`config.mk`:
```
export PLATFORM = ihp-sg13g2
export DESIGN_NAME = retire_unit
export DESIGN_NICKNAME = d
export VERILOG_FILES = /design/src/rtl/retire_unit.sv
export SDC_FILE = /design/constraint.sdc
export NUM_CORES = 1
export LEC_CHECK = 0
export ABC_CLOCK_PERIOD_IN_PS = 4210
export BUFFER_PORTS_ARGS = -buffer_cell sg13g2_buf_4
export CAP_MARGIN = 10
export CORE_UTILIZATION = 40
export DETAILED_ROUTE_END_ITERATION = 12
export PLACE_DENSITY = 0.73
export SLEW_MARGIN = 20
export SYNTH_ARGS = -nofsm -noshare
export SYNTH_HDL_FRONTEND = slang
export SYNTH_SLANG_ARGS = --single-unit
export TNS_END_PERCENT = 100
```
`constraint.sdc`:
```
create_clock -name clk -period 4.21 [get_ports clk]
set_clock_uncertainty 0.1 [all_clocks]
set_input_delay 0.842 -clock clk [delete_from_list [all_inputs] [get_ports clk]]
set_output_delay 0.842 -clock clk [all_outputs]
set_load 0.02 [all_outputs]
```
`src/rtl/retire_unit.sv`:
```
// In-order commit of up to two ROB head entries to the ARF, with store handoff to the LSQ.
// rob_pop is combinational; ARF writes and the retire pulse are registered. Stores stall commit until store_done.
module retire_unit #(
  parameter int XLEN          = 32,
  parameter int PREG_W        = 6,
  parameter int STORE_TIMEOUT = 64
) (
  input  logic              clk,
  input  logic              rstn,
  input  logic              head0_valid,
  input  logic              head0_complete,
  input  logic [XLEN-1:0]   head0_pc,
  input  logic [PREG_W-1:0] head0_dr_p,
  input  logic [PREG_W-1:0] head0_old_dr_p,
  input  logic [XLEN-1:0]   head0_data,
  input  logic              head0_reg_write,
  input  logic              head0_is_store,
  input  logic              head1_valid,
  input  logic              head1_complete,
  input  logic [XLEN-1:0]   head1_pc,
  input  logic [PREG_W-1:0] head1_dr_p,
  input  logic [PREG_W-1:0] head1_old_dr_p,
  input  logic [XLEN-1:0]   head1_data,
  input  logic              head1_reg_write,
  input  logic              head1_is_store,
  input  logic              store_done,
  input  logic              halt_in,
  output logic [1:0]        rob_pop,
  output logic [PREG_W-1:0] write_addr1,
  output logic [XLEN-1:0]   write_data1,
  output logic [PREG_W-1:0] old_addr1,
  output logic [PREG_W-1:0] write_addr2,
  output logic [XLEN-1:0]   write_data2,
  output logic [PREG_W-1:0] old_addr2,
  output logic [1:0]        write_en,
  output logic [XLEN-1:0]   pcRet,
  output logic              retire,
  output logic [31:0]       retired_count,
  output logic              store_err,
  output logic              done
);

  localparam int CNT_W = $clog2(STORE_TIMEOUT + 1);

  typedef enum logic {RUN, ST_WAIT} state_t;

  state_t           state, state_nxt;
  logic             en_q;
  logic [CNT_W-1:0] to_cnt;
  logic             r0, pop0, pop1, st_start, st_pop;

  // head1_pc is carried for symmetry with head0; slot 1 never hands a store to the LSQ.
  logic unused_head1_pc;
  assign unused_head1_pc = ^head1_pc;

  always_ff @(posedge clk or negedge rstn) begin
    if (!rstn) state <= RUN;
    else       state <= state_nxt;
  end

  always_comb begin
    state_nxt = state;
    case (state)
      RUN:     if (st_start)   state_nxt = ST_WAIT;
      ST_WAIT: if (store_done) state_nxt = RUN;
      default: state_nxt = RUN;
    endcase
  end

  // en_q holds commit off until the first edge after reset release.
  always_comb begin
    r0       = head0_valid & head0_complete & en_q & ~done;
    pop0     = 1'b0;
    pop1     = 1'b0;
    st_start = 1'b0;
    st_pop   = 1'b0;
    case (state)
      RUN: begin
        pop0     = r0 & ~head0_is_store;
        pop1     = pop0 & head1_valid & head1_complete & ~head1_is_store;
        st_start = r0 & head0_is_store;
      end
      ST_WAIT: st_pop = store_done;
      default: ;
    endcase
    rob_pop = pop1 ? 2'd2 : ((pop0 | st_pop) ? 2'd1 : 2'd0);
  end

  always_ff @(posedge clk or negedge rstn) begin
    if (!rstn) begin
      en_q          <= 1'b0;
      write_addr1   <= '0;
      write_data1   <= '0;
      old_addr1     <= '0;
      write_addr2   <= '0;
      write_data2   <= '0;
      old_addr2     <= '0;
      write_en      <= '0;
      pcRet         <= '0;
      retire        <= 1'b0;
      retired_count <= '0;
      store_err     <= 1'b0;
      done          <= 1'b0;
      to_cnt        <= '0;
    end else begin
      en_q          <= 1'b1;
      write_addr1   <= head0_dr_p;
      write_data1   <= head0_data;
      old_addr1     <= head0_old_dr_p;
      write_addr2   <= head1_dr_p;
      write_data2   <= head1_data;
      old_addr2     <= head1_old_dr_p;
      write_en      <= {pop1 & head1_reg_write & (|head1_dr_p),
                        pop0 & head0_reg_write & (|head0_dr_p)};
      retire        <= st_start;
      if (st_start) pcRet <= head0_pc;
      retired_count <= retired_count + 32'(rob_pop);
      if (halt_in & ~head0_valid & (state == RUN) & en_q) done <= 1'b1;
      // Counter saturates at the timeout so a very late store_done is still accepted.
      if (state == ST_WAIT) begin
        if (store_done) begin
          to_cnt <= '0;
        end else if (to_cnt != CNT_W'(STORE_TIMEOUT)) begin
          to_cnt <= to_cnt + CNT_W'(1);
          if (to_cnt + CNT_W'(1) == CNT_W'(STORE_TIMEOUT)) store_err <= 1'b1;
        end
      end
    end
  end

endmodule
```
`ihp-sg13g2_excerpts/config.mk`:
```
# From ihp-sg13g2/config.mk (excerpt)
# A value set with ?= is a default, which the design's own settings replace.
export DONT_USE_CELLS += \
sg13g2_lgcp_1 \
sg13g2_sighold \
sg13g2_slgcp_1 \
sg13g2_dfrbp_2
export IO_PLACER_V ?= Metal2
export IO_PLACER_H ?= Metal3
export CORE_MARGIN ?= 17.5
export PLACE_DENSITY ?= 0.65
export MIN_ROUTING_LAYER    ?= Metal2
export MAX_ROUTING_LAYER    ?= Metal5
```
`ihp-sg13g2_excerpts/tech.lef`:
```
# From ihp-sg13g2/lef/sg13g2_tech.lef (excerpt)
LAYER Metal1
  TYPE ROUTING ;
  DIRECTION HORIZONTAL ;
  PITCH 0.42 ;
  WIDTH 0.16 ;
END Metal1
LAYER Metal2
  TYPE ROUTING ;
  DIRECTION VERTICAL ;
  PITCH 0.48 ;
  WIDTH 0.20 ;
END Metal2
LAYER Metal3
  TYPE ROUTING ;
  DIRECTION HORIZONTAL ;
  PITCH 0.42 ;
  WIDTH 0.20 ;
END Metal3
LAYER Metal4
  TYPE ROUTING ;
  DIRECTION VERTICAL ;
  PITCH 0.48 ;
  WIDTH 0.20 ;
END Metal4
LAYER Metal5
  TYPE ROUTING ;
  DIRECTION HORIZONTAL ;
  PITCH 0.42 ;
  WIDTH 0.20 ;
END Metal5
# From ihp-sg13g2/lef/sg13g2_stdcell.lef (excerpt)
SITE CoreSite
  CLASS CORE ;
  SIZE 0.48 BY 3.78 ;
END CoreSite
```
`ihp-sg13g2_excerpts/setRC.tcl`:
```
# From ihp-sg13g2/setRC.tcl (excerpt)
# Resistance in kohm and capacitance in pF, per um of wire. Final timing uses extracted values instead.
set_layer_rc -layer Metal2 -resistance 2.53519E-03 -capacitance 1.69121E-04
set_layer_rc -layer Metal3 -resistance 1.54329E-03 -capacitance 1.82832E-04
set_layer_rc -layer Metal4 -resistance 6.31424E-04 -capacitance 1.66454E-04
set_layer_rc -layer Metal5 -resistance 6.84051E-04 -capacitance 8.57431E-05
set_wire_rc -signal -resistance 2.07259E-03 -capacitance 1.73072E-04
set_wire_rc -clock -resistance 2.48603E-03 -capacitance 1.44812E-04
```
`ihp-sg13g2_excerpts/cells.lib`:
```
/* An excerpt, not the whole library; the values are those that the flow read. Cells: for some kinds
   of gate, the type with the most instances after synthesis of the first run. It also covers part
   of the worst setup path after synthesis of the first run. Some of that path's arcs have their
   delay table, in full. Other cells, attributes and tables are omitted. */
/* ihp-sg13g2/lib/sg13g2_stdcell_typ_1p20V_25C.lib */
library (sg13g2_stdcell_typ_1p20V_25C) {
  delay_model : table_lookup;
  capacitive_load_unit (1,pf);
  leakage_power_unit : "1pW";
  time_unit : "1ns";
  voltage_unit : "1V";
  input_threshold_pct_fall : 50;
  input_threshold_pct_rise : 50;
  nom_temperature : 25;
  nom_voltage : 1.2;
  output_threshold_pct_fall : 50;
  output_threshold_pct_rise : 50;
  slew_lower_threshold_pct_fall : 20;
  slew_lower_threshold_pct_rise : 20;
  slew_upper_threshold_pct_fall : 80;
  slew_upper_threshold_pct_rise : 80;
  operating_conditions (sg13g2_stdcell_typ_1p20V_25C) {
    process : 1;
    temperature : 25;
    voltage : 1.2;
  }
  lu_table_template (TIMING_DELAY_7x7ds1) {
    variable_1 : input_net_transition;
    variable_2 : total_output_net_capacitance;
  }
  cell (sg13g2_buf_1) {
    area : 7.2576;
    pin (X) {
      direction : "output";
      function : "A";
      timing () {
        related_pin : "A";
        timing_sense : positive_unate;
        timing_type : combinational;
        cell_rise (TIMING_DELAY_7x7ds1) {
          index_1 ("0.0186, 0.0966, 0.174, 0.3294, 0.6408, 1.263, 2.5074");
          index_2 ("0.001, 0.0234, 0.039, 0.0648, 0.108, 0.18, 0.3");
          values ( \
            "0.0497009, 0.115315, 0.158891, 0.230819, 0.350969, 0.551218, 0.884669", \
            "0.0829743, 0.149228, 0.192875, 0.26469, 0.385024, 0.585176, 0.91895", \
            "0.103788, 0.170779, 0.214343, 0.286279, 0.406452, 0.606907, 0.940268", \
            "0.132908, 0.202704, 0.246186, 0.317797, 0.437829, 0.63809, 0.971759", \
            "0.172056, 0.249008, 0.292117, 0.363637, 0.483223, 0.683356, 1.01661", \
            "0.224761, 0.315172, 0.358203, 0.429152, 0.5489, 0.747993, 1.08054", \
            "0.295565, 0.406667, 0.45348, 0.525325, 0.64542, 0.845755, 1.1786" \
          );
        }
      }
    }
    pin (A) {
      direction : "input";
      capacitance : 0.00226339;
    }
  }
  cell (sg13g2_dfrbpq_1) {
    area : 48.9888;
    cell_leakage_power : 510.516;
    pin (Q) {
      direction : "output";
      function : "IQ";
    }
    pin (CLK) {
      direction : "input";
      capacitance : 0.00276968;
    }
    pin (D) {
      direction : "input";
      capacitance : 0.00141962;
    }
    pin (RESET_B) {
      direction : "input";
      capacitance : 0.00508666;
    }
    ff (IQ,IQN) {
      clear : "RESET_B'";
      clocked_on : "CLK";
      next_state : "D";
    }
  }
  cell (sg13g2_inv_1) {
    area : 5.4432;
    pin (Y) {
      direction : "output";
      function : "!(A)";
      timing () {
        related_pin : "A";
        timing_sense : negative_unate;
        timing_type : combinational;
        cell_rise (TIMING_DELAY_7x7ds1) {
          index_1 ("0.0186, 0.0966, 0.174, 0.3294, 0.6408, 1.263, 2.5074");
          index_2 ("0.001, 0.0234, 0.039, 0.0648, 0.108, 0.18, 0.3");
          values ( \
            "0.0205647, 0.0848969, 0.128137, 0.199515, 0.318905, 0.518173, 0.849492", \
            "0.0398334, 0.127379, 0.172342, 0.243951, 0.363448, 0.563548, 0.894211", \
            "0.0494593, 0.16103, 0.211237, 0.285953, 0.405855, 0.604919, 0.93662", \
            "0.06145, 0.213087, 0.276414, 0.363301, 0.491278, 0.693125, 1.02497", \
            "0.0755205, 0.288689, 0.374069, 0.487653, 0.64212, 0.86334, 1.20383", \
            "0.0904964, 0.386189, 0.508826, 0.663145, 0.869187, 1.1435, 1.52963", \
            "0.103076, 0.507299, 0.680755, 0.904929, 1.19043, 1.56201, 2.05537" \
          );
        }
      }
    }
    pin (A) {
      direction : "input";
      capacitance : 0.00286745;
    }
  }
  cell (sg13g2_mux2_1) {
    area : 18.144;
    cell_leakage_power : 246.339;
    pin (X) {
      direction : "output";
      function : "(!S*A0)+(S*A1)";
    }
    pin (A0) {
      direction : "input";
      capacitance : 0.00278055;
    }
    pin (A1) {
      direction : "input";
      capacitance : 0.00288461;
    }
    pin (S) {
      direction : "input";
      capacitance : 0.00505031;
    }
  }
  cell (sg13g2_nand3b_1) {
    area : 12.7008;
    pin (Y) {
      direction : "output";
      function : "!(!A_N*B*C)";
      timing () {
        related_pin : "C";
        timing_sense : negative_unate;
        timing_type : combinational;
        cell_fall (TIMING_DELAY_7x7ds1) {
          index_1 ("0.0186, 0.0966, 0.174, 0.3294, 0.6408, 1.263, 2.5074");
          index_2 ("0.001, 0.0234, 0.039, 0.0648, 0.108, 0.18, 0.3");
          values ( \
            "0.0602347, 0.196311, 0.289526, 0.443685, 0.701302, 1.13078, 1.84671", \
            "0.0852217, 0.226951, 0.320666, 0.475036, 0.733121, 1.16292, 1.87931", \
            "0.10193, 0.253028, 0.347963, 0.502714, 0.761096, 1.19073, 1.90678", \
            "0.125252, 0.297875, 0.3982, 0.556315, 0.81563, 1.24579, 1.96327", \
            "0.156048, 0.372453, 0.48493, 0.655241, 0.923731, 1.35708, 2.07363", \
            "0.194118, 0.488339, 0.623842, 0.820704, 1.115, 1.57035, 2.29791", \
            "0.252543, 0.653643, 0.835225, 1.07949, 1.42691, 1.93549, 2.71271" \
          );
        }
      }
    }
    pin (A_N) {
      direction : "input";
      capacitance : 0.00222256;
    }
    pin (B) {
      direction : "input";
      capacitance : 0.00297309;
    }
    pin (C) {
      direction : "input";
      capacitance : 0.00298984;
    }
  }
  cell (sg13g2_nor3_1) {
    area : 9.072;
    cell_leakage_power : 95.0841;
    pin (Y) {
      direction : "output";
      function : "!(A+B+C)";
    }
    pin (A) {
      direction : "input";
      capacitance : 0.00301098;
    }
    pin (B) {
      direction : "input";
      capacitance : 0.00302226;
    }
    pin (C) {
      direction : "input";
      capacitance : 0.00289876;
    }
  }
  cell (sg13g2_xnor2_1) {
    area : 14.5152;
    cell_leakage_power : 194.767;
    pin (Y) {
      direction : "output";
      function : "!(A^B)";
    }
    pin (A) {
      direction : "input";
      capacitance : 0.00562179;
    }
    pin (B) {
      direction : "input";
      capacitance : 0.00508831;
    }
  }
}
```
; ---- Word-level counts from Yosys, hierarchy flattened
; Index checks and enable logic that the tools add are counted.
[word_totals]
reg_bits = 166
output_inout_bits = 159
word_cells = 57
[classes]
add_sub_neg = 2
eq_ne = 2
n_mux = 11
bitwise = 22
reduce_logical = 5
[ops]
columns = cell, n
row1 = $add 32x2->32, 1
row2 = $and 1x1->1, 15
row3 = $mux 7, 2
row4 = $reduce_or 6->1, 2
row5 = $add 7x1->7 const B, 1
row6 = $eq 7x7->1 const B, 1
row7 = $mux 1, 7
row8 = $ne 7x7->1 const B, 1
row9 = $not 1->1, 6
row10 = $reduce_and 4->1, 1
row11 = $mux 2, 1
row12 = $pmux 1 s2, 1
row13 = $reduce_and 2->1, 1
row14 = $reduce_bool 2->1, 1
row15 = $or 1x1->1, 1

; ---- Logic depth before layout (Yosys ltp)
; Gate-level depths: netlist of the first run.
[depth]
depth_word = 10
ltp_mapped = 7

; ---- Worst setup path before layout of the first run
; OpenSTA, ideal clock, no wires.
[synth_path]
path_type = in2out
start = input port head0_complete
end = output port rob_pop[1]
arrival_time_ns = 1.323
setup_slack_ns = 1.945
path_stages = 4
n_path_buf = 1
cell_sequence = nand3b_1 or4_1 inv_1 buf_1
[synth_via]
elab_chain_len = 9
[synth_lines]
columns = element, line
row1 = from (decl), 11  ; input logic head0_complete,
row2 = $and 1x1->1 (3 in series), 72  ; r0 = head0_valid & head0_complete & en_q & ~done;
row3 = $and 1x1->1, 79  ; pop0 = r0 & ~head0_is_store;
row4 = $and 1x1->1 (3 in series), 80  ; pop1 = pop0 & head1_valid & head1_complete & ~head1_is_store;
row5 = $mux 1, 77  ; case (state)
row6 = named net pop1, 50  ; logic r0, pop0, pop1, st_start, st_pop;
row7 = $mux 2, 86  ; rob_pop = pop1 ? 2'd2 : ((pop0 | st_pop) ? 2'd1 : 2'd0);
row8 = to (decl), 28  ; output logic [1:0] rob_pop,
; The timed path passes the listed nets, and every way through them passes these cells.

; ---- Worst setup path after layout of the first run
[layout_path]
start = input port head0_valid
end = output port rob_pop[0]
[layout_via]
elab_chain_len = 9
word_cells_on_any_way = 12
cone_classes = 4 x mux / 8 x bitwise
[layout_lines]
columns = element, line
row1 = from (decl), 10  ; input logic head0_valid,
row2 = $and 1x1->1 (*) (3 in series), 72
row3 = $and 1x1->1 (*), 79
row4 = $and 1x1->1 (3 in series), 80
row5 = $mux 1, 77
row6 = $mux 2 (*), 86
; Every way passes the cells marked *; elsewhere a longest branch is shown, timed or not.

; ---- Use of the excerpt's cells after synthesis of the first run
[synth_cells_by_type]
columns = cell_type, n, total_area_um2
row1 = dfrbpq_1, 166, 8132.1
row2 = mux2_1, 33, 598.8
row3 = xnor2_1, 21, 304.8
row4 = nor3_1, 19, 172.4
row5 = inv_1, 16, 87.1
row6 = buf_1, 10, 72.6
row7 = nand3b_1, 2, 25.4
row8 = types not in the excerpt (23), 107, 1128.5
row9 = all cells, 374, 10521.7

; ---- Worst setup path after synthesis of the first run, arc by arc
; OpenSTA, ideal clock, no wires.
[synth_launch]
path_type = in2out
input_arrival_ns = 0.8420
[synth_arcs]
columns = cell_type, arc, edges, input_transition_ns, load_cap_pF, cell_delay_ns, t_out_ns
row1 = nand3b_1, C to Y, rise to fall, 0.0000, 0.0104, 0.1105, 0.9525
row2 = or4_1, C to X, fall to fall, 0.1118, 0.0088, 0.2265, 1.1791
row3 = inv_1, A to Y, fall to rise, 0.0609, 0.0023, 0.0354, 1.2145
row4 = buf_1, A to X, rise to rise, 0.0266, 0.0200, 0.1088, 1.3233
[synth_path_end]
arrival_time_ns = 1.3233
required_ns = 3.2680
setup_slack_ns = 1.9447

==> results of run 1 <==
## where the power goes
part	switching, mW	total, mW	internal, mW
logic	0.0934	0.215	0.122
clock network	0.509	1.64	1.13
registers	0.0184	2.17	2.15
## stage by stage
step	area, µm²	util
finish	16400	0.638
global route	16400	0.638
CTS	16400	0.638
detailed placement	14900	0.578
global placement	14900	0.578
floorplan	10500	-
## sequential cells by signal, summed over array words and instances, names as in the netlist
name           count
done               1
en_q               1
old_addr1          6
old_addr2          6
pcRet             32
retire             1
retired_count     32
state              1
store_err          1
to_cnt             7
write_addr1        6
write_addr2        6
write_data1       32
write_data2       32
write_en           2
## kinds of logic after synthesis
| kind of cell | Yosys count | synth area share |
|---|---|---|
| AOI/OAI and AO/OA | 17 | 0.0157 |
| buffers and inverters | 29 | 0.0217 |
| and+or+nand+nor | 96 | 0.0879 |
| DFF | 166 | 0.773 |
| muxes | 33 | 0.0569 |
| xor gates and xnor gates | 32 | 0.0441 |
| other | 1 | 0.000690 |
## worst paths after layout
kind / from / to / slack [ns] / cells past startpoint
min reg2reg: retired_count[31]$_DFF_PN0_ / retired_count[31]$_DFF_PN0_ / 0.18 / 1
min: retired_count[31]$_DFF_PN0_ / retired_count[31]$_DFF_PN0_ / 0.18 / 1
max reg2reg: state$_DFF_PN0_ / retired_count[8]$_DFF_PN0_ / 2.28 / 6
min in group asynchronous: rstn / retired_count[3]$_DFF_PN0_ / 0.58 / 1
max: head0_valid / rob_pop[0] / 1.70 / 5
max in group asynchronous: rstn / pcRet[6]$_DFFE_PN0P_ / 2.38 / 6
## final cells by class
class                      count  area share
clock buffer                  49      0.0918
timing repair buffer         326       0.273
multi-input combinational    178       0.131
tie                            1    0.000443
clock inverter                 6     0.00199
inverter                      16     0.00531
sequential                   166       0.496
## cells in the mapped netlist
cell type / count
and2_1: 5
xor2_1: 11
buf_4: 1
or4_1: 2
inv_1: 16
o21ai_1: 7
a221oi_1: 1
nand3b_1: 2
and4_1: 2
a21oi_1: 7
or3_2: 1
dfrbpq_1: 166
and3_1: 5
mux2_1: 33
nor3_1: 19
nand4_1: 17
buf_16: 1
buf_2: 1
nor2_1: 8
nand2_1: 17
a21o_1: 1
nor4_1: 6
or2_1: 1
tiehi: 1
a22oi_1: 1
nand2b_1: 2
buf_1: 10
xnor2_1: 21
nand3_1: 8
nand2b_2: 1
## routing by layer
layer	GRT usage	up-vias	share of wire
Metal4	0	4	0.0040
Metal3	0.129	30	0.42
Metal1	-	2155	-
Metal5	0	-	0.00031
Metal2	0.233	1922	0.57
## worst reg2reg max path: cells and delay by family (launching register included)
| family | cells | stage delay, ns |
|---|---|---|
| AND/OR/NAND/NOR | 3 | 0.62 |
| AO/OA/AOI/OAI | 1 | 0.46 |
| buffers and inverters | 1 | 0.28 |
| flip-flops | 1 | 0.24 |
| XOR/XNOR | 1 | 0.12 |
==> flow_metrics.env, run 1 <==
export IMPL_status="complete, but fails checks"
export IMPL_violations="fanout limit"
export IMPL_ys_warnings_count=1
export IMPL_path_cells="buf_4 -> nand3b_1 -> nor3_1 -> a21o_1 -> buf_4"
export IMPL_rsz0062_at_grt="no"
export IMPL_layout_commonest_cell="buf_4"
export IMPL_clk_path_buf_depth=3
export IMPL_finalSetupTns_ns=0
export IMPL_ys_ff_latch=166
export IMPL_slew_headroom=0.777
export IMPL_crit_buf_inv=2
export IMPL_powerDensity_nw_per_um2=246
export IMPL_place_congestion=0.552
export IMPL_synth_seq_area_share=0.773
export IMPL_first_global_vias=4346
export IMPL_htree_num_levels=5
export IMPL_stdcell_count=742
export IMPL_numCtsBuffers=49
export IMPL_ant_nets=0
export IMPL_antenna_found_initial=0
export IMPL_place_hpwl_um=20700
export IMPL_drive_gt1_frac=0.460
export IMPL_first_pass_iters=4
export IMPL_grt_pass1_wl_um=37300
export IMPL_post_cts_setup_buffers=0
export IMPL_cts_root_buffer="buf_8"
export IMPL_vias_per_cell=5.54
export IMPL_multiInputGateArea_um2=2150
export IMPL_path_common_cell="buf_4"
export IMPL_p_leak_nw=756
export IMPL_worstSetupEndpointType="primary output"
export IMPL_regArea_um2=8130
export IMPL_critPathKind="in2out"
export IMPL_io_pin_count=323
export IMPL_antenna_cells=0
export IMPL_tritoncts="done"
export IMPL_clock_sinks=166
export IMPL_start_kind="primary input"
export IMPL_nFillCells=1137
export IMPL_required_ns=3.27
export IMPL_syn_area_um2=10500
export IMPL_first_iter_violations=120
export IMPL_vias=4111
export IMPL_clk_pin_slew_ns=0.03
export IMPL_place_ws_ns=1.57
export IMPL_wl_metal3_um=10900
export IMPL_timing_fmax_ghz=0.398
export IMPL_start_util=0.410
export IMPL_wl_metal4_um=104
export IMPL_dp_cells=687
export IMPL_core_um2=25700
export IMPL_netlist_instances=374
export IMPL_taps=0
export IMPL_cts_repair_resize_count=0
export IMPL_fin_hold_ws_ns=0.178
export IMPL_drc=0
export IMPL_grt_max_degree=17
export IMPL_grt_overflow_total=0
export IMPL_worst_ir_drop_vdd_v=0.00390
export IMPL_portBuffers=290
export IMPL_wl_metal2_um=14900
export IMPL_synth_top_area_cell="dfrbpq_1"
export IMPL_crit_path_max_fanout=4
export IMPL_die_h_um=197
export IMPL_min_period_ns=2.51
export IMPL_layout_nets=902
export IMPL_netlist_area_leader_share=0.773
export IMPL_syn_num_nets=538
export IMPL_layout_common_cells="buf_4 (290), dfrbpq_1 (166), buf_1 (36)"
export IMPL_period_share=0.596
export IMPL_fin_ws_ns=1.70
export IMPL_syn_avg_cell_area_um2=28.1
export IMPL_setup_viol=0
export IMPL_cp_slowest_cell="nand3b_1"
export IMPL_row_count=42
export IMPL_die_x_um=197
export IMPL_maxCapViolCount=0
export IMPL_worstPathArrival_ns=1.57
export IMPL_netlist_cell_type_count=30
export IMPL_die_area_um2=38900
export IMPL_clk_latency_ns=0.36
export IMPL_cpPeakStageDelay_ns=0.18
export IMPL_hp_class="reg2reg"
export IMPL_area_growth_pct=55.8
export IMPL_drv_fanout=1
export IMPL_p_total_mw=4.03
export IMPL_routed_wl_um=25900
export IMPL_cpLargestDelayFamily="simple AND/OR/NAND/NOR gates"
export IMPL_tightest_slew_ns=0.560
export IMPL_hold_buffers=0
export IMPL_hold_viol=0
export IMPL_globalRouteTotalUtil=0.0877
export IMPL_slew_viol_final=0
export IMPL_routedWlPerCell_um=34.9
export IMPL_yosys_top_cells_area="dfrbpq_1 (77%), mux2_1 (5.7%), xnor2_1 (2.9%)"
Note: power is estimated with default switching activity, not from simulation.
==> run 2, diff against run 1 <==
Settings changed: ABC_CLOCK_PERIOD_IN_PS 4210 to 2350.
Clock period 4.21 ns to 2.35 ns, I/O delays scaled along.
==> flow_metrics.env, run 2 (synthesis gave the netlist of run 1 again) <==
export IMPL_status="complete, but fails checks"
export IMPL_violations="fanout limit"
export IMPL_slew_headroom=0.827
export IMPL_maxCapViolCount=0
export IMPL_htree_num_levels=5
export IMPL_ant_nets=0
export IMPL_taps=0
export IMPL_ff2ff_setup_slack_ns=0.56
export IMPL_tightest_slew_ns=0.435
export IMPL_place_ws_ns=0.320
export IMPL_worst_ir_drop_vdd_v=0.00587
export IMPL_routed_wl_um=30400
export IMPL_slew_viol_final=0
export IMPL_timing_fmax_ghz=0.552
export IMPL_p_total_mw=7.37
export IMPL_globalRouteTotalUtil=0.0884
export IMPL_critPathKind="reg2out"
export IMPL_antenna_found_initial=0
export IMPL_die_h_um=197
export IMPL_drc=0
export IMPL_post_cts_setup_buffers=0
export IMPL_path_cells="nand2b_2 -> nor3_1 -> a21o_1 -> buf_4"
export IMPL_die_x_um=197
export IMPL_cp_slowest_cell="dfrbpq_1"
export IMPL_cts_root_buffer="buf_8"
export IMPL_r2r_start="retired_count[5]$_DFF_PN0_"
export IMPL_worstSetupEndpointType="primary output"
export IMPL_grt_pass1_wl_um=37400
export IMPL_setup_viol=0
export IMPL_place_hpwl_um=20700
export IMPL_drive_gt1_frac=0.426
export IMPL_die_area_um2=38900
export IMPL_r2r_cells=5
export IMPL_first_iter_violations=247
export IMPL_io_pin_count=323
export IMPL_vias=4511
export IMPL_period_share=0.770
export IMPL_core_um2=25700
export IMPL_hp_class="in2reg"
export IMPL_antenna_cells=0
export IMPL_layout_commonest_cell="buf_4"
export IMPL_tritoncts="done"
export IMPL_start_util=0.410
export IMPL_cpPeakStageDelay_ns=0.24
export IMPL_clk_latency_ns=0.37
export IMPL_fin_ws_ns=0.539
export IMPL_final_cell_area_um2=17400
export IMPL_clock_sinks=166
export IMPL_clk_path_buf_depth=3
export IMPL_area_growth_pct=65.4
export IMPL_wl_metal2_um=17900
export IMPL_row_count=42
export IMPL_min_period_ns=1.81
export IMPL_highest_layer="Metal4"
export IMPL_wl_metal3_um=12100
export IMPL_layout_common_cells="buf_4 (290), dfrbpq_1 (166), dlygate4sd3_1 (59)"
export IMPL_crit_path_max_fanout=8
export IMPL_min_path_cells=1
export IMPL_first_pass_iters=4
export IMPL_start_kind="flip-flop"
export IMPL_hold_viol=0
export IMPL_grt_overflow_total=0
export IMPL_required_ns=1.78
export IMPL_routedWlPerCell_um=37.6
export IMPL_clk_pin_slew_ns=0.03
export IMPL_vias_per_cell=5.58
export IMPL_min_delay_start="head1_old_dr_p[4]"
export IMPL_rsz0062_at_grt="no"
export IMPL_wl_metal4_um=310
export IMPL_nFillCells=1008
export IMPL_first_global_vias=4356
export IMPL_placed_area_um2=14900
export IMPL_p_leak_nw=728
export IMPL_drv_fanout=1
export IMPL_hold_end="old_addr2[4]$_DFF_PN0_"
export IMPL_finalSetupTns_ns=0
export IMPL_grt_max_degree=17
export IMPL_layout_nets=968
export IMPL_reg2reg_to="retired_count[30]$_DFF_PN0_"
export IMPL_numCtsBuffers=49
export IMPL_powerDensity_nw_per_um2=424
export IMPL_worstPathArrival_ns=1.24
export IMPL_place_congestion=0.553
export IMPL_portBuffers=290
[run 2: repair_timing]
item	CTS	global route
resized for setup	0	0
endpoints found under the setup margin	0	0
hold buffers	0	59
endpoints found under the hold margin	0	59
[run 2: per-stage QoR]
| stage | instances | hold WS (ns) | utilization |
|---|---|---|---|
| after global placement | 694 | 0.174 | 0.580 |
| after global routing | 808 | 0.0339 | 0.678 |
| after CTS | 749 | 0.0496 | 0.640 |
| final | 808 | 0.0806 | 0.678 |
| after detailed placement | 694 | 0.173 | 0.580 |
| after floorplan | 374 | 0.185 | - |
[run 2: worst max-delay path, delay by kind of cell, from the launching register on]
family	cells	cell delay, ns
compound gates	1	0.18
buf+inv	1	0.12
flops	1	0.24
simple gates	2	0.34
[run 2: per-layer routing]
layer,global-route usage,vias to the layer above
Metal1,-,2283
Metal3,0.131,45
Metal2,0.234,2183
Metal5,0,-
Metal4,0,0
[run 2: how the worst max path moves through the flow]
| stage | from | endpoint | slack [ns] | cells after the start |
|---|---|---|---|---|
| floorplan | head0_complete | retired_count[13]$_DFF_PN0_ | 0.70 | 7 |
| global placement | head0_complete | retired_count[3]$_DFF_PN0_ | 0.33 | 8 |
| detailed placement | head0_valid | retired_count[8]$_DFF_PN0_ | 0.32 | 7 |
| CTS | done$_DFFE_PN0P_ | rob_pop[0] | 0.52 | 4 |
| global route | retired_count[5]$_DFF_PN0_ | retired_count[30]$_DFF_PN0_ | 0.35 | 5 |
| finish | state$_DFF_PN0_ | rob_pop[0] | 0.54 | 4 |
[run 2: final cells by class]
type,instances,area [µm²],share of cell area
timing repair buffer,392,5490,0.315
multi-input combinational,178,2150,0.124
inverter,16,87.1,0.00500
tie,1,7.26,0.000417
clock inverter,6,32.7,0.00188
sequential,166,8130,0.467
clock buffer,49,1500,0.0864
[run 2: report_power, final]
group	total, mW	switching [mW]	internal (mW)
logic	0.467	0.195	0.272
registers	3.89	0.0379	3.86
clock network	3.01	0.987	2.03
==> run 3, diff against run 2 <==
Settings changed: ABC_CLOCK_PERIOD_IN_PS 2350 to 1500, PLACE_DENSITY 0.73 to 0.76.
Clock period 2.35 ns to 1.5 ns, I/O delays scaled along.
==> flow_metrics.env, run 3 (synthesis gave the netlist of run 1 again) <==
export IMPL_status="complete, but fails checks"
export IMPL_violations="fanout limit, setup timing"
export IMPL_period_share=1.07
export IMPL_ff2ff_setup_slack_ns=-0.01
export IMPL_first_global_vias=5193
export IMPL_hp_class="in2reg"
export IMPL_critPathKind="reg2out"
export IMPL_die_area_um2=38900
export IMPL_crit_path_max_fanout=3
export IMPL_portBuffers=290
export IMPL_htree_num_levels=5
export IMPL_die_h_um=197
export IMPL_multiInputGateArea_um2=2230
export IMPL_p_total_mw=11.6
export IMPL_clk_pin_slew_ns=0.03
export IMPL_min_period_ns=1.60
export IMPL_hold_end="to_cnt[5]$_DFFE_PN0P_"
export IMPL_ant_nets=0
export IMPL_placed_area_um2=15200
export IMPL_utilization=0.721
export IMPL_drc=0
export IMPL_globalRouteTotalUtil=0.111
export IMPL_layout_common_cells="buf_4 (291), dfrbpq_1 (165), dlygate4sd3_1 (96)"
export IMPL_routed_wl_um=32700
export IMPL_layout_commonest_cell="buf_4"
export IMPL_row_count=42
export IMPL_first_pass_iters=4
export IMPL_timing_fmax_ghz=0.626
export IMPL_r2r_cells=7
export IMPL_place_hpwl_um=20800
export IMPL_routedWlPerCell_um=37.1
export IMPL_cts_root_buffer="buf_8"
export IMPL_area_growth_pct=75.9
export IMPL_numCtsBuffers=49
export IMPL_die_x_um=197
export IMPL_grt_pass1_wl_um=46900
export IMPL_min_delay_start="store_done"
export IMPL_rsz0062_at_grt="yes"
export IMPL_tightest_slew_ns=0.260
export IMPL_slew_headroom=0.896
export IMPL_stdcell_count=883
export IMPL_finalSetupTns_ns=-0.165
export IMPL_nFillCells=928
export IMPL_worst_ir_drop_vdd_v=0.0109
export IMPL_io_pin_count=323
export IMPL_worstSetupEndpointType="primary output"
export IMPL_fin_ws_ns=-0.0976
export IMPL_maxCapViolCount=0
export IMPL_taps=0
export IMPL_antenna_found_initial=0
export IMPL_antenna_cells=0
export IMPL_core_um2=25700
export IMPL_vias_per_cell=5.58
export IMPL_clk_path_buf_depth=3
export IMPL_grt_overflow_total=0
export IMPL_slew_viol_final=0
export IMPL_clock_sinks=166
export IMPL_hold_viol=0
export IMPL_final_cell_area_um2=18500
export IMPL_start_kind="flip-flop"
export IMPL_place_congestion=0.548
export IMPL_dp_cells=723
export IMPL_start_util=0.410
export IMPL_regArea_um2=8130
export IMPL_grt_max_degree=17
export IMPL_drive_gt1_frac=0.421
export IMPL_reg2reg_to="retired_count[8]$_DFF_PN0_"
export IMPL_drv_fanout=1
export IMPL_worstPathArrival_ns=1.20
export IMPL_tritoncts="done"
export IMPL_powerDensity_nw_per_um2=629
export IMPL_r2r_start="done$_DFFE_PN0P_"
export IMPL_vias=4930
export IMPL_p_leak_nw=681
export IMPL_clk_latency_ns=0.36
export IMPL_setup_viol=3
export IMPL_layout_nets=1043
export IMPL_min_path_cells=2
export IMPL_first_iter_violations=235
export IMPL_required_ns=1.10
-- run 3: area by class of cell --
type / count / share of cell area
tie: 1 / 0.000392
clock buffer: 49 / 0.0813
timing repair buffer: 467 / 0.352
inverter: 16 / 0.00500
sequential: 166 / 0.440
clock inverter: 6 / 0.00176
multi-input combinational: 178 / 0.120
-- run 3: report_power, final --
part / total, mW / switching [mW] / internal (mW)
combinational: 0.818 / 0.334 / 0.483
sequential: 6.10 / 0.0621 / 6.04
clock: 4.73 / 1.55 / 3.17
-- run 3: timing repair --
item                       in CTS  in global routing
pin swaps                      12                  9
gates cloned                    0                  0
hold buffers                   95                  1
hold endpoints to repair       95                  1
gates resized for setup         5                 13
setup endpoints to repair       3                 21
setup buffers                   3                  8
-- run 3: worst max path at each step --
stage,start,end,depth (start not counted),slack (ns)
global placement,head0_complete,retired_count[8]$_DFF_PN0_,7,-0.09
finish,done$_DFFE_PN0P_,rob_pop[0],5,-0.1
global route,done$_DFFE_PN0P_,rob_pop[0],5,-0.17
detailed placement,head0_valid,retired_count[8]$_DFF_PN0_,7,-0.15
floorplan,head0_complete,retired_count[13]$_DFF_PN0_,7,0.02
CTS,done$_DFFE_PN0P_,rob_pop[0],5,-0.12
-- run 3: routing by layer --
layer	vias up	global-route usage	part of all wire	routed length [µm]
Metal1	2440	-	-	-
Metal2	2406	0.302	0.58	19100
Metal3	84	0.153	0.40	13000
Metal4	0	0.00524	0.019	609
Metal5	-	0	0	0
-- run 3: stage by stage --
| stage | hold WS [ns] | worst slack, ns |
|---|---|---|
| after floorplan | 0.185 | 0.0242 |
| after global placement | 0.174 | -0.0928 |
| after detailed placement | 0.188 | -0.145 |
| after CTS | 0.000503 | -0.119 |
| after global routing | 0.000931 | -0.171 |
| final | 0.0235 | -0.0976 |
-- run 3: critical path: stages, from the launching register on --
cell and delay (ns):
dfrbpq_2 0.18, nand3b_1 0.18, buf_2 0.13, nor3_2 0.09
a21o_1 0.16, buf_8 0.09
